--- src/rtl/nn_config_sequencer.sv ---
`default_nettype none
// ============================================================================
// Module      : nn_config_sequencer
// Description : Loads a byte-serial network descriptor, commits it to the
//               inference core, fires start and supervises the run.
// Revision    : 1.0 - initial release
// ============================================================================
module nn_config_sequencer #(
    parameter int MAX_LAYERS  = 5,
    parameter int TIMEOUT_CYC = 4096
) (
    input  logic       clk,
    input  logic       rst_n,
    input  logic       cfg_valid,
    output logic       cfg_ready,
    input  logic [7:0] cfg_data,
    input  logic       cfg_last,
    input  logic       nn_done,
    output logic       start,
    output logic [5:0] no_layers,
    output logic [5:0] nl1,
    output logic [5:0] nl2,
    output logic [5:0] nl3,
    output logic [5:0] nl4,
    output logic [5:0] nl5,
    output logic [1:0] afl1,
    output logic [1:0] afl2,
    output logic [1:0] afl3,
    output logic [1:0] afl4,
    output logic [1:0] afl5,
    output logic       busy,
    output logic       run_done,
    output logic       err,
    output logic [2:0] err_code
);

    localparam int c_NPORT = 5;

    localparam logic [2:0] c_S_IDLE  = 3'd0;
    localparam logic [2:0] c_S_LOAD  = 3'd1;
    localparam logic [2:0] c_S_DRAIN = 3'd2;
    localparam logic [2:0] c_S_FIRE  = 3'd3;
    localparam logic [2:0] c_S_RUN   = 3'd4;

    localparam logic [2:0] c_E_NONE    = 3'd0;
    localparam logic [2:0] c_E_COUNT   = 3'd1;
    localparam logic [2:0] c_E_ZERO    = 3'd2;
    localparam logic [2:0] c_E_FRAME   = 3'd3;
    localparam logic [2:0] c_E_TIMEOUT = 3'd4;

    logic [2:0] r_state;
    logic [2:0] w_state_next;

    logic       w_accept;
    logic       w_hdr;
    logic       w_hdr_bad;
    logic [5:0] w_byte_nl;
    logic [1:0] w_byte_afl;
    logic       w_err_set;
    logic [2:0] w_err_code_new;
    logic       w_fire_go;
    logic       w_run_ok;
    logic       w_wd_hit;

    logic [5:0] r_sh_layers;
    logic [5:0] r_idx;
    logic [5:0] r_sh_nl  [1:c_NPORT];
    logic [1:0] r_sh_afl [1:c_NPORT];

    logic [5:0] r_layers;
    logic [5:0] r_nl     [1:c_NPORT];
    logic [1:0] r_afl    [1:c_NPORT];
    logic       r_run_done;
    logic       r_err;
    logic [2:0] r_err_code;

    assign w_accept   = cfg_valid & cfg_ready;
    assign w_hdr      = w_accept && (r_state == c_S_IDLE);
    assign w_byte_nl  = cfg_data[5:0];
    assign w_byte_afl = cfg_data[7:6];
    assign w_hdr_bad  = (w_byte_nl == 6'd0) || (w_byte_nl > 6'(MAX_LAYERS));

    // ------------------------------------------------------------------
    // State register
    // ------------------------------------------------------------------
    always_ff @(posedge clk or negedge rst_n) begin
        if (!rst_n) begin
            r_state <= c_S_IDLE;
        end else begin
            r_state <= w_state_next;
        end
    end

    // ------------------------------------------------------------------
    // Next-state and error-event logic
    // ------------------------------------------------------------------
    always_comb begin
        w_state_next   = r_state;
        w_err_set      = 1'b0;
        w_err_code_new = c_E_NONE;
        w_fire_go      = 1'b0;
        w_run_ok       = 1'b0;
        case (r_state)
            c_S_IDLE: begin
                if (w_accept) begin
                    if (w_hdr_bad) begin
                        w_err_set      = 1'b1;
                        w_err_code_new = c_E_COUNT;
                        w_state_next   = cfg_last ? c_S_IDLE : c_S_DRAIN;
                    end else if (cfg_last) begin
                        w_err_set      = 1'b1;
                        w_err_code_new = c_E_FRAME;
                        w_state_next   = c_S_IDLE;
                    end else begin
                        w_state_next   = c_S_LOAD;
                    end
                end
            end
            c_S_LOAD: begin
                if (w_accept) begin
                    if (w_byte_nl == 6'd0) begin
                        w_err_set      = 1'b1;
                        w_err_code_new = c_E_ZERO;
                        w_state_next   = cfg_last ? c_S_IDLE : c_S_DRAIN;
                    end else if (cfg_last && (r_idx < r_sh_layers)) begin
                        w_err_set      = 1'b1;
                        w_err_code_new = c_E_FRAME;
                        w_state_next   = c_S_IDLE;
                    end else if ((r_idx == r_sh_layers) && !cfg_last) begin
                        w_err_set      = 1'b1;
                        w_err_code_new = c_E_FRAME;
                        w_state_next   = c_S_DRAIN;
                    end else if (r_idx == r_sh_layers) begin
                        w_fire_go      = 1'b1;
                        w_state_next   = c_S_FIRE;
                    end
                end
            end
            c_S_DRAIN: begin
                if (w_accept && cfg_last) begin
                    w_state_next = c_S_IDLE;
                end
            end
            c_S_FIRE: begin
                w_state_next = c_S_RUN;
            end
            c_S_RUN: begin
                // Completion beats a watchdog expiry landing on the same cycle.
                if (nn_done) begin
                    w_run_ok     = 1'b1;
                    w_state_next = c_S_IDLE;
                end else if (w_wd_hit) begin
                    w_err_set      = 1'b1;
                    w_err_code_new = c_E_TIMEOUT;
                    w_state_next   = c_S_IDLE;
                end
            end
            default: begin
                w_state_next = c_S_IDLE;
            end
        endcase
    end

    // ------------------------------------------------------------------
    // State-decoded outputs
    // ------------------------------------------------------------------
    always_comb begin
        cfg_ready = 1'b0;
        start     = 1'b0;
        busy      = 1'b0;
        case (r_state)
            c_S_IDLE, c_S_LOAD, c_S_DRAIN: cfg_ready = rst_n;
            c_S_FIRE: begin
                start = 1'b1;
                busy  = 1'b1;
            end
            c_S_RUN:  busy = 1'b1;
            default:  cfg_ready = 1'b0;
        endcase
    end

    // ------------------------------------------------------------------
    // Shadow descriptor capture
    // ------------------------------------------------------------------
    always_ff @(posedge clk or negedge rst_n) begin
        if (!rst_n) begin
            r_sh_layers <= 6'd0;
            r_idx       <= 6'd0;
            for (int i = 1; i <= c_NPORT; i++) begin
                r_sh_nl[i]  <= 6'd0;
                r_sh_afl[i] <= 2'd0;
            end
        end else if (w_hdr && (w_state_next == c_S_LOAD)) begin
            r_sh_layers <= w_byte_nl;
            r_idx       <= 6'd1;
            for (int i = 1; i <= c_NPORT; i++) begin
                r_sh_nl[i]  <= 6'd0;
                r_sh_afl[i] <= 2'd0;
            end
        end else if (w_accept && (r_state == c_S_LOAD)) begin
            r_idx <= r_idx + 6'd1;
            for (int i = 1; i <= c_NPORT; i++) begin
                if (r_idx == 6'(i)) begin
                    r_sh_nl[i]  <= w_byte_nl;
                    r_sh_afl[i] <= w_byte_afl;
                end
            end
        end
    end

    // ------------------------------------------------------------------
    // Committed configuration: loaded on entry to FIRE (merging the final
    // byte) so the core sees a stable config in the same cycle as start.
    // ------------------------------------------------------------------
    always_ff @(posedge clk or negedge rst_n) begin
        if (!rst_n) begin
            r_layers <= 6'd0;
            for (int i = 1; i <= c_NPORT; i++) begin
                r_nl[i]  <= 6'd0;
                r_afl[i] <= 2'd0;
            end
        end else if (w_fire_go) begin
            r_layers <= r_sh_layers;
            for (int i = 1; i <= c_NPORT; i++) begin
                r_nl[i]  <= (r_idx == 6'(i)) ? w_byte_nl  : r_sh_nl[i];
                r_afl[i] <= (r_idx == 6'(i)) ? w_byte_afl : r_sh_afl[i];
            end
        end
    end

    // ------------------------------------------------------------------
    // Status: run_done pulse and sticky first-error flag
    // ------------------------------------------------------------------
    always_ff @(posedge clk or negedge rst_n) begin
        if (!rst_n) begin
            r_run_done <= 1'b0;
            r_err      <= 1'b0;
            r_err_code <= c_E_NONE;
        end else begin
            r_run_done <= w_run_ok;
            if (w_hdr) begin
                r_err      <= w_err_set;
                r_err_code <= w_err_code_new;
            end else if (w_err_set && !r_err) begin
                r_err      <= 1'b1;
                r_err_code <= w_err_code_new;
            end
        end
    end

    // ------------------------------------------------------------------
    // Watchdog: r_wd counts cycles since the start cycle, saturating.
    // ------------------------------------------------------------------
    generate
        if (TIMEOUT_CYC == 0) begin : g_wd_off
            assign w_wd_hit = 1'b0;
        end else begin : g_wd_on
            localparam int c_WD_W = $clog2(TIMEOUT_CYC + 1);
            localparam logic [c_WD_W-1:0] c_WD_MAX = c_WD_W'(TIMEOUT_CYC);
            logic [c_WD_W-1:0] r_wd;

            always_ff @(posedge clk or negedge rst_n) begin
                if (!rst_n) begin
                    r_wd <= '0;
                end else if (w_fire_go) begin
                    r_wd <= '0;
                end else if (((r_state == c_S_FIRE) || (r_state == c_S_RUN)) &&
                             (r_wd != c_WD_MAX)) begin
                    r_wd <= r_wd + c_WD_W'(1);
                end
            end

            assign w_wd_hit = (r_wd >= (c_WD_MAX - c_WD_W'(1)));
        end
    endgenerate

    assign no_layers = r_layers;
    assign nl1       = r_nl[1];
    assign nl2       = r_nl[2];
    assign nl3       = r_nl[3];
    assign nl4       = r_nl[4];
    assign nl5       = r_nl[5];
    assign afl1      = r_afl[1];
    assign afl2      = r_afl[2];
    assign afl3      = r_afl[3];
    assign afl4      = r_afl[4];
    assign afl5      = r_afl[5];
    assign run_done  = r_run_done;
    assign err       = r_err;
    assign err_code  = r_err_code;

endmodule
`default_nettype wire

--- config.mk ---
export PLATFORM = ihp-sg13g2
export DESIGN_NAME = nn_config_sequencer
export DESIGN_NICKNAME = d
export VERILOG_FILES = /design/src/rtl/nn_config_sequencer.sv
export SDC_FILE = /design/constraint.sdc
export NUM_CORES = 1
export LEC_CHECK = 0
export ABC_AREA = 1
export BUFFER_PORTS_ARGS = -buffer_cell sg13g2_buf_2
export CORE_MARGIN = 25
export CORE_UTILIZATION = 29
export DETAILED_ROUTE_END_ITERATION = 8
export MAX_ROUTING_LAYER = Metal4
export PLACE_DENSITY_LB_ADDON = 0.12
export SYNTH_ARGS = -nofsm -noshare
export SYNTH_HDL_FRONTEND = slang
export SYNTH_SLANG_ARGS = --single-unit
--- constraint.sdc ---
create_clock -name clk -period 2.6 [get_ports clk]
set_input_delay 0.39 -clock clk [delete_from_list [all_inputs] [get_ports clk]]
set_output_delay 0.39 -clock clk [all_outputs]
set_load 0.1 [all_outputs]
# == Word level (Yosys, flattened, before mapping) ==
# Cells that the tools add are included.
# Widths: inputs -> output; s select.
# word_totals
regBits,119
latchBits,0
ramBits,0
mem_bits_ro,0
in_bits,13
out_inout_bits,54
word_cells,131
n_memories,0
# op_classes
addsub,2
n_mul,0
div_mod_pow,0
order_cmp,3
n_eq_ne,12
shifts,0
mux,66
n_bitwise,1
reduce_logical,19
# op_table
op,count
$mux 30,2
$mux 6,7
$mux 3,13
$mux 2,14
$mux 13,2
$mux 1,23
$mux 10,2
$pmux 3 s5,1
$add 13x1->13 const B,1
$ge 13x12->1 const B,1
$ne 13x13->1 const B,1
$eq 6x2->1 const B,2
$eq 6x3->1 const B,2
$pmux 3 s3,1
$logic_and 1x1->1,8
$add 6x1->6 const B,1
$eq 3x1->1 const B,2
$eq 3x2->1 const B,2
$eq 6x1->1 const B,1
$eq 6x6->1,1
$gt 6x3->1 const B,1
$logic_not 6->1,1
$lt 6x6->1,1
$reduce_bool 2->1,3
8 further kinds,10

# == Depth between registers and ports, before layout ==
# Gate-level depths: netlist of run 1.
# logic_depth
ltp_word,10
mapped_depth,14
ltp_nobuf,14

# == Worst setup path after synthesis of run 1 ==
# OpenSTA, ideal clock, no wires.
# synth_timing
path_kind,register to output
startpoint,register r_state[0]
endpoint,output port busy
arrival_ns,1.307
required_ns,2.210
slack_ns,0.903
stages_incl_launch_ff,5
path_buffers,0
path_cell_list,dfrbpq_1 > inv_2 > nor3_2 > nor2_1 > inv_1
# synth_between
elab_chain_cells,3
elab_cells_between_ends,4
classes_between,2 x eq/ne; 1 x mux; 1 x reduce/logical
# synth_lines
item,line_no,source
from (decl),51,logic [2:0] r_state;
from (signal assigned),88,r_state <= c_S_IDLE;
from (signal assigned),90,r_state <= w_state_next;
$eq 3x2->1 or $eq 3x3->1 (tied branches),171,case (r_state)
$reduce_or 2->1 (no source line) (*),n/a,
$mux 1 (*),171,
to (decl),31,"output logic busy,"
# Mark *: on every way between the ends. The rest lies on a longest branch, timed or not.

# == Worst setup path after layout of run 1 ==
# layout_timing
startpoint,register r_idx[5]
endpoint,"register r_layers[3], in the netlist no_layers[3]"
# layout_between
elab_chain_cells,7
elab_cells_between_ends,10
classes_between,1 x order compare; 1 x eq/ne; 6 x mux; 2 x reduce/logical
# layout_lines
item,line_no,source
from (decl),66,logic [5:0] r_idx;
from (signal assigned),201,r_idx <= r_idx + 6'd1;
"parallel branches: the longest is 3 deep, another holds $lt 6x6->1",n/a,
$mux 1 (*),125,end else if (cfg_last && (r_idx < r_sh_layers)) begin
$mux 1 (*),121,if (w_byte_nl == 6'd0) begin
$mux 1 (*),120,if (w_accept) begin
$mux 1 (*),103,case (r_state)
to (signal assigned),223,r_layers <= r_sh_layers;
to (decl),70,logic [5:0] r_layers;
# Every way passes the cells marked *.
# A chain may end at the register's enable or synchronous reset.

==> reports/metrics.csv, run 1 <==
metric,value,unit
status,"finished, violations left",
failing checks,fanout limit,
WL/cell,27.09,um
cts repair resizes,0,
Netlist cell types,27,
CP Capture Type,flip-flop,
H-tree levels,5,
clock sinks,119,
Vias per Instance,5.774,
syn_area_per_cell,15.60,um2
CTS Buffer Depth,3,
Hold Path Class,in -> reg,
Initial Utilization,29.67,%
ANT cells,0,
total track usage,7.189,%
"antenna viol nets, final",0,
largest net degree at the start of global routing,17,
WS Path Type,reg -> reg,
Max Fclk,575.9,MHz
internal reg-to-reg setup slack,0.86,ns
Final Hold Vio Count,0,
die area,57040,um2
Starting DRT DRC Count,201,
fillcell total,2276,
Site Rows,49,
die height,238.8,um
Yosys warnings,1,
GRT overflow,0,
DR pass1 iterations,4,
final weighted congestion in routability-driven placement,0.5929,
final critical-path share of the clock period,66.79,%
Leakage,1460,nW
CTS tree,built,
Critical Path RT,2.83,ns
Root Driver,buf_8,
hold slack,0.1832,ns
fin area,12570,um2
crit-path max FO,8,
post-CTS setup buffer count,0,
clock-pin transition on the worst setup and hold timing paths,0.03,ns
max cap viols,0,
minimum clock period,1.737,ns
synthesized flop and latch total,119,
area of placed instances,11020,um2
"Hold-fix buffers, CTS",0,
Slew Limit Fails,0,
Layout Nets,820,
DRC viols,0,
area of the core,34850,um2
max_slew headroom,80.22,%
number of global-route vias before repair,5088,
Total Wirelength,22.05,mm
cells along the critical path,"inv_1, nand2_1, nand3_1, nor2_2, nand3_1, nor2_1, buf_2, buf_1, nor2_1, a21oi_1",
"Seq/Total Area, Yosys",56.38,%
Layout area overhead,21.60,%
cts bufs inserted,49,
overall via count from detail_route,4700,
Post-Syn Nets,676,
critical path's slowest cell,nor2_1,
Crit path largest cell delay,0.31,ns
first-pass GRT wire length,34.09,mm
post-DP HPWL,16.51,mm
Setup WS pre-CTS,0.6142,ns
Crit path arrival time,1.97,ns
Skew-Pair Late Insertion Delay,0.38,ns
IO Pins,67,
Final setup viols,0,
initial antenna violation count,0,
actual transition at the worst max-transition pin,0.4958,ns
port bufs,66,
total power,6.698,mW
tapcell count,0,
Fin Clk Skew,0.02272,ns
Cell Pwr Density,532.7,nW/um2
kind of start point of the critical path,flip-flop,
setup ws final,0.8635,ns
die width,238.8,um
worst vdd ir,8.977,mV
max-fanout violation count,1,
Syn Inst Count,663,
setup tns final,0,ns
RSZ-0062 raised after global routing,no,
mapped cell area,10340,um2
ratio of cells with drive above 1 in the final layout,16.83,%
==> cells in the final DEF, fill, tap and decap left out <==
cell	instances
dfrbpq_1	119
inv_1	85
nand2_1	82
nor2_1	81
o21ai_1	81
buf_2	69
a21oi_1	61
buf_1	56
nand2b_1	40
buf_8	33
nor3_1	32
nand3_1	18
buf_16	16
nor2b_1	10
nor2_2	8
a21o_1	4
inv_2	3
nand4_1	3
nand3b_1	2
nor3_2	2
a21oi_2	2
nand2_2	2
nor2b_2	1
and2_1	1
a22oi_1	1
nor4_1	1
nor4_2	1
==> cell usage after synthesis, drive strengths merged <==
master,number,area (um2)
a21o,4,50.80
a21oi,63,582.4
a22oi,1,10.85
and2,1,9.072
buf,32,352.0
dfrbpq,119,5830
inv,79,435.5
nand2,84,616.9
nand2b,40,362.9
nand3,18,163.3
nand3b,2,25.40
nand4,3,32.66
nor2,89,675.0
nor2b,11,103.4
nor3,34,323.0
nor4,2,32.66
o21ai,81,734.8
==> routing by layer <==
metal / track usage, % / up-vias / wire, um
Metal1: - / 2530 / -
Metal2: 12.46 / 2100 / 11840
Metal3: 8.703 / 70 / 9964
Metal4: 0 / 0 / 245
Metal5: - / - / 0
==> power breakdown <==
group	internal (mW)	switching, mW
sequential	3.01	0.104
combinational	0.391	0.634
clock	1.83	0.731
total	5.23	1.47
==> metrics by stage <==
stage                     instances  util [%]
after floorplan                 663         -
after global placement          756     31.62
after detailed placement        756     31.62
after CTS                       814     36.08
after global routing            814     36.08
final                           814     36.08
==> path summary, 6_finish.rpt <==
kind | startpoint | endpoint | depth (start not counted)
worst max-delay path | r_idx[5] | no_layers[3] | 10
max in group asynchronous | rst_n | g_wd_on.r_wd[12] | 6
min in group asynchronous | rst_n | no_layers[3] | 1
worst max register to register | r_idx[5] | no_layers[3] | 10
worst min register to register | r_sh_nl[25] | r_sh_nl[25] | 2
worst min-delay path | nn_done | run_done | 2
==> registers in the layout, summed over array words and instances, names as in the netlist, 3 cells and up <==
register	count
nl5	6
r_sh_nl	30
err_code	3
r_state	3
r_idx	6
nl3	6
no_layers	6
r_sh_layers	6
g_wd_on.r_wd	13
r_sh_afl	10
nl1	6
nl4	6
nl2	6
==> layout make-up <==
class	instances	area [um2]	area share, %
clock buffers	49	1504	11.96
clock inverters	9	48.99	0.3896
repair buffers	125	1032	8.211
inverters	79	435.5	3.463
flip-flops and latches	119	5830	46.36
multi-input cells	433	3723	29.61
==> worst max-delay path, delay by kind of cell (launching register included) <==
family	cells	cell delay, ns
AO/OA/AOI/OAI	1	0.08
buffers and inverters	3	0.47
flip-flops	1	0.23
AND/OR/NAND/NOR	6	0.82
==> cell families after synthesis <==
kind of cell    synth area share [%]
compound gates                 13.34
buf+inv                        7.615
flops                          56.38
simple gates                   22.67
(Power assumes the default switching activity.)
==> run 2, diff against run 1 <==
==> constraint.sdc (replaced) <==
create_clock -name clk -period 1.7 [get_ports clk]
set_input_delay 0.255 -clock clk [delete_from_list [all_inputs] [get_ports clk]]
set_output_delay 0.255 -clock clk [all_outputs]
set_load 0.1 [all_outputs]
==> run 2 against run 1 <==
  * The run still ends with fanout limit unresolved
  * Cell area is 1.9% higher
  * Largest power group unchanged
  * Register-to-register slack got worse by 0.71 ns
  * Setup slack lost 0.71 ns
  * Total power increased by 53%
  * Critical endpoint is now no_layers[2]
==> reports/metrics.csv, run 2 (synthesized netlist as in run 1, its figures left out) <==
metric,value,unit
kind of start point of the critical path,flip-flop,
Root Driver,buf_8,
fillcell total,2245,
Regs by FF count,"r_sh_nl x30, g_wd_on.r_wd x13, r_sh_afl x10",
CTS Buffer Depth,3,
DRC viols,0,
max reg flops,30,
RSZ-0062 raised after global routing,no,
post-DP HPWL,16.84,mm
Initial Utilization,29.67,%
fin util,36.76,%
Fin Clk Skew,0.005762,ns
Starting DRT DRC Count,188,
Vias per Instance,5.798,
hold slack,0.04464,ns
sw frac,21.85,%
max_slew headroom,89.64,%
actual transition at the worst max-transition pin,0.2597,ns
die area,57040,um2
port bufs,66,
most frequent cells in the layout,"dfrbpq_1 (119), inv_1 (85), nand2_1 (82)",
number of global-route vias before repair,5205,
internal reg-to-reg setup slack,0.15,ns
CP Capture Type,flip-flop,
Seq pwr share,46.3,%
Comb power frac,15.6,%
Skew-Pair Late Insertion Delay,0.37,ns
Total Wirelength,21.94,mm
Max Fclk,645.2,MHz
clock group share of total power,38.1,%
max cap viols,0,
cts bufs inserted,49,
total track usage,7.254,%
Critical Path RT,1.94,ns
Final setup viols,0,
overall via count from detail_route,4812,
WS Path Type,reg -> reg,
Layout Nets,836,
ratio of cells with drive above 1 in the final layout,17.95,%
die height,238.8,um
largest net degree at the start of global routing,17,
H-tree levels,5,
final critical-path share of the clock period,91.18,%
Pint,8.018,mW
CTS tree,built,
setup tns final,0,ns
Sw Pwr,2.243,mW
Crit path arrival time,1.79,ns
initial antenna violation count,0,
area of the core,34850,um2
DR pass1 iterations,4,
IO Pins,67,
die width,238.8,um
"most common cell after layout, fill and taps aside",dfrbpq_1,
Cell Pwr Density,801.0,nW/um2
max-fanout violation count,1,
Slew Limit Fails,0,
first-pass GRT wire length,34.62,mm
minimum clock period,1.550,ns
status,"finished, violations left",
Final Hold Vio Count,0,
ANT cells,0,
crit-path max FO,8,
total power,10.26,mW
Leakage,1455,nW
Site Rows,49,
tapcell count,0,
worst vdd ir,23.21,mV
Layout area overhead,23.90,%
final weighted congestion in routability-driven placement,0.5881,
GRT overflow,0,
Setup WS pre-CTS,-0.03957,ns
WL/cell,26.43,um
"Hold-fix buffers, CTS",0,
clock sinks,119,
Biggest register,r_sh_nl,
"antenna viol nets, final",0,
setup ws final,0.1500,ns
Hold Path Class,in -> reg,
failing checks,fanout limit,
clock-pin transition on the worst setup and hold timing paths,0.02,ns
==> run 2: worst paths after layout <==
| kind | startpoint | to | cells after the start |
|---|---|---|---|
| max reg2reg | r_state[0] | no_layers[2] | 11 |
| min in group asynchronous | rst_n | afl3[0] | 2 |
| max | r_state[0] | no_layers[2] | 11 |
| min reg2reg | g_wd_on.r_wd[11] | g_wd_on.r_wd[11] | 2 |
| min | nn_done | run_done | 2 |
| max in group asynchronous | rst_n | r_sh_nl[8] | 5 |
==> run 2: stage by stage <==
stage,instances,cell area (um2)
finish,830,12810
global route,830,12810
CTS,830,12810
detailed placement,772,11260
global placement,772,11260
floorplan,663,10340
==> run 2: critical path, stage by stage (launching register included) <==
cell      delay [ns]
dfrbpq_1        0.18
buf_1           0.12
inv_2           0.09
nor3_1          0.17
inv_1           0.09
nor2_1          0.13
nand2_1         0.08
nor2_1          0.12
buf_2           0.16
buf_1           0.16
nor2_1          0.06
a21oi_1         0.07
==> run 2: power groups by stage <==
stage | Clock (mW) | Combinational [mW] | Sequential, mW
global placement | 0 | 1.59 | 4.77
detailed placement | 0 | 1.61 | 4.78
floorplan | 0 | 1.11 | 4.83
global route | 4.12 | 1.82 | 4.79
CTS | 3.96 | 1.62 | 4.75
finish | 3.91 | 1.61 | 4.75
==> run 2: repair_timing <==
item	CTS	global route
resized for setup	0	1
setup buffers	0	0
setup endpoints to repair	0	1
==> run 2: layer usage <==
| metal | GRT usage [%] | up-vias | wire (um) |
|---|---|---|---|
| Metal1 | - | 2559 | - |
| Metal2 | 12.50 | 2212 | 11720 |
| Metal3 | 8.839 | 41 | 10080 |
| Metal4 | 0 | 0 | 133 |
| Metal5 | - | - | 0 |
==> run 2: final cells by class <==
class                   count  area [um2]  share of cell area (%)
repair buffers            141        1270                   9.914
clock inverters             9       48.99                  0.3824
inverters                  79       435.5                   3.399
flip-flops and latches    119        5830                   45.50
multi-input cells         433        3723                   29.06
clock buffers              49        1504                   11.74
==> run 3, diff against run 2 <==
--- a/config.mk
+++ b/config.mk
@@ -5,10 +5,10 @@
 export SDC_FILE = /design/constraint.sdc
 export NUM_CORES = 1
 export LEC_CHECK = 0
-export ABC_AREA = 1
 export BUFFER_PORTS_ARGS = -buffer_cell sg13g2_buf_2
 export CORE_MARGIN = 25
 export CORE_UTILIZATION = 29
+export CTS_CLUSTER_SIZE = 5
 export DETAILED_ROUTE_END_ITERATION = 8
 export MAX_ROUTING_LAYER = Metal4
 export PLACE_DENSITY_LB_ADDON = 0.12
==> run 3 against run 2 <==
  * The flow still finishes with violations (fanout limit)
  * Clock skew increased by 0.00056 ns
  * Register-to-register slack gained 0.05 ns
  * Total power decreased by 20%
  * Cell count down 15%
  * Largest cell class unchanged
  * Clock power about the same
==> reports/metrics.csv, run 3 <==
metric,value,unit
Biggest register,r_sh_nl,
"antenna viol nets, final",0,
Starting DRT DRC Count,150,
max_slew headroom,85.64,%
Area contributors post-synth,"dfrbpq_1 (54%), mux2_1 (16%), a21oi_1 (3.7%)",
Critical Path RT,1.94,ns
kind of start point of the critical path,flip-flop,
CP Capture Point,g_wd_on.r_wd[0],
GRT overflow,0,
most common cell in the netlist,dfrbpq_1,
H-tree levels,5,
post-DP HPWL,16.77,mm
area of the core,36200,um2
actual transition at the worst max-transition pin,0.3600,ns
CTS tree,built,
DRC viols,0,
minimum clock period,1.503,ns
most frequent cells in the layout,"dfrbpq_1 (119), mux2_1 (92), buf_2 (74)",
RR Startpoint,r_sh_layers[5],
clock sinks,119,
cts bufs inserted,49,
IO Pins,67,
setup tns final,0,ns
tapcell count,0,
"Seq/Total Area, Yosys",54.30,%
Fin Clk Skew,0.006320,ns
failing checks,fanout limit,
area of placed instances,11370,um2
CP Capture Type,flip-flop,
clock-pin transition on the worst setup and hold timing paths,0.02,ns
Leakage,1537,nW
Slew Limit Fails,0,
port bufs,66,
RSZ-0062 raised after global routing,no,
top cell type's share of synthesized area,54.30,%
worst vdd ir,6.454,mV
number of global-route vias before repair,4745,
RR Endpoint,g_wd_on.r_wd[0],
Regs by FF count,"r_sh_nl x30, g_wd_on.r_wd x13, r_sh_afl x10",
DR pass1 iterations,4,
die height,242.4,um
Cell Pwr Density,632.4,nW/um2
overall via count from detail_route,4364,
Final Hold Vio Count,0,
Final setup viols,0,
leading area contributor after synthesis,dfrbpq_1,
Skew-Pair Late Insertion Delay,0.37,ns
Yosys warnings,1,
Vias per Instance,6.217,
Initial Utilization,29.66,%
Post-Syn Nets,562,
Total Wirelength,22.46,mm
ratio of cells with drive above 1 in the final layout,18.80,%
"most common cell after layout, fill and taps aside",dfrbpq_1,
largest net degree at the start of global routing,17,
total track usage,7.110,%
initial antenna violation count,0,
max-fanout violation count,1,
WS Path Type,reg -> reg,
ANT cells,0,
max cap viols,0,
Post-synth top cells,"dfrbpq_1 (119), mux2_1 (92), nand2_1 (54), a21oi_1 (44), o21ai_1 (44)",
Reg2Reg Depth,7,
cts repair resizes,0,
first-pass GRT wire length,33.75,mm
fin area,12940,um2
syn_area_per_cell,19.56,um2
Synth Flop Type,dfrbpq_1,
die area,58760,um2
crit-path max FO,8,
WL/cell,31.99,um
Netlist cell types,29,
Crit path arrival time,1.75,ns
internal reg-to-reg setup slack,0.20,ns
die width,242.4,um
Syn Inst Count,549,
Hold Path Class,in -> reg,
worst setup path startpoint,r_sh_layers[5],
status,"finished, violations left",
final critical-path share of the clock period,88.43,%
Layout Nets,708,
Max Fclk,665.2,MHz
Root Driver,buf_8,
final weighted congestion in routability-driven placement,0.6196,
Site Rows,50,
CTS Buffer Depth,3,
Layout area overhead,20.55,%
max reg flops,30,
mapped cell area,10740,um2
synthesized flop and latch total,119,
## run 3: cell count changes in the layout (fill, tap and decap cells not counted), moves of 25 or more
cell	before	now
o21ai_1	81	44
nand2b_1	40	7
inv_1	85	20
nand2_1	82	54
mux2_1	0	92
nor3_1	32	7
nor2_1	81	33
## run 3: power breakdown
group | internal (mW) | switching, mW
Clock | 2.80 | 1.11
Combinational | 0.124 | 0.215
Sequential | 3.88 | 0.0582
Total | 6.80 | 1.38
## run 3: worst max-delay path, stage by stage (launching register included)
cell and delay, ns:
dfrbpq_1 0.23, xnor2_1 0.13, nand3_1 0.21, nor4_2 0.23, buf_8 0.14, buf_1 0.15, buf_1 0.20, nor2_1 0.08
## run 3: kinds of logic after synthesis
kind of cell / Yosys count / share of synthesized area [%]
DFF: 119 / 54.30
xor gates and xnor gates: 23 / 3.110
and+or+nand+nor: 158 / 12.73
muxes: 92 / 15.55
buffers and inverters: 60 / 5.746
AOI/OAI and AO/OA: 97 / 8.568
## run 3: worst min-delay path by stage
stage / slack, ns / startpoint / cells after the start / to
4_1_cts: 0.03 / nn_done / 2 / run_done
5_1_grt: 0.06 / nn_done / 2 / run_done
6_report: 0.08 / cfg_data[7] / 3 / r_sh_afl[5]
3_3_place_gp: 0.29 / r_sh_nl[6] / 2 / r_sh_nl[6]
3_5_place_dp: 0.29 / r_sh_afl[3] / 2 / r_sh_afl[3]
2_1_floorplan: 0.28 / r_sh_afl[2] / 2 / r_sh_afl[2]
## run 3: area by class of cell
| class | instances | area [um2] |
|---|---|---|
| Clock buffer | 49 | 1504 |
| Clock inverter | 9 | 48.99 |
| Fill cell | 2284 | 23260 |
| Inverter | 11 | 59.88 |
| Multi-Input combinational cell | 370 | 4289 |
| Sequential cell | 119 | 5830 |
| Timing Repair Buffer | 144 | 1210 |
## run 3: layer usage
layer | GRT usage (%) | wire [um] | vias up
Metal3 | 8.901 | 10590 | 44
Metal2 | 11.94 | 11740 | 2023
Metal5 | - | 0 | -
Metal4 | 0 | 131 | 0
Metal1 | - | - | 2297
## run 3: what timing repair did
action,in CTS,in global routing
setup buffers,0,2
endpoints found under the setup margin,0,1
hold buffers,0,0
## run 3: through the flow
| step | setup WS (ns) | power (mW) | utilization, % | instances | hold WS, ns |
|---|---|---|---|---|---|
| floorplan | 0.2342 | 4.203 | - | 549 | 0.2751 |
| global placement | 0.1722 | 4.303 | 31.42 | 642 | 0.2872 |
| detailed placement | 0.1056 | 4.308 | 31.42 | 642 | 0.2912 |
| CTS | 0.06613 | 8.241 | 35.71 | 700 | 0.03457 |
| global route | 0.05956 | 8.429 | 35.75 | 702 | 0.06077 |
| finish | 0.1966 | 8.184 | 35.75 | 702 | 0.08071 |
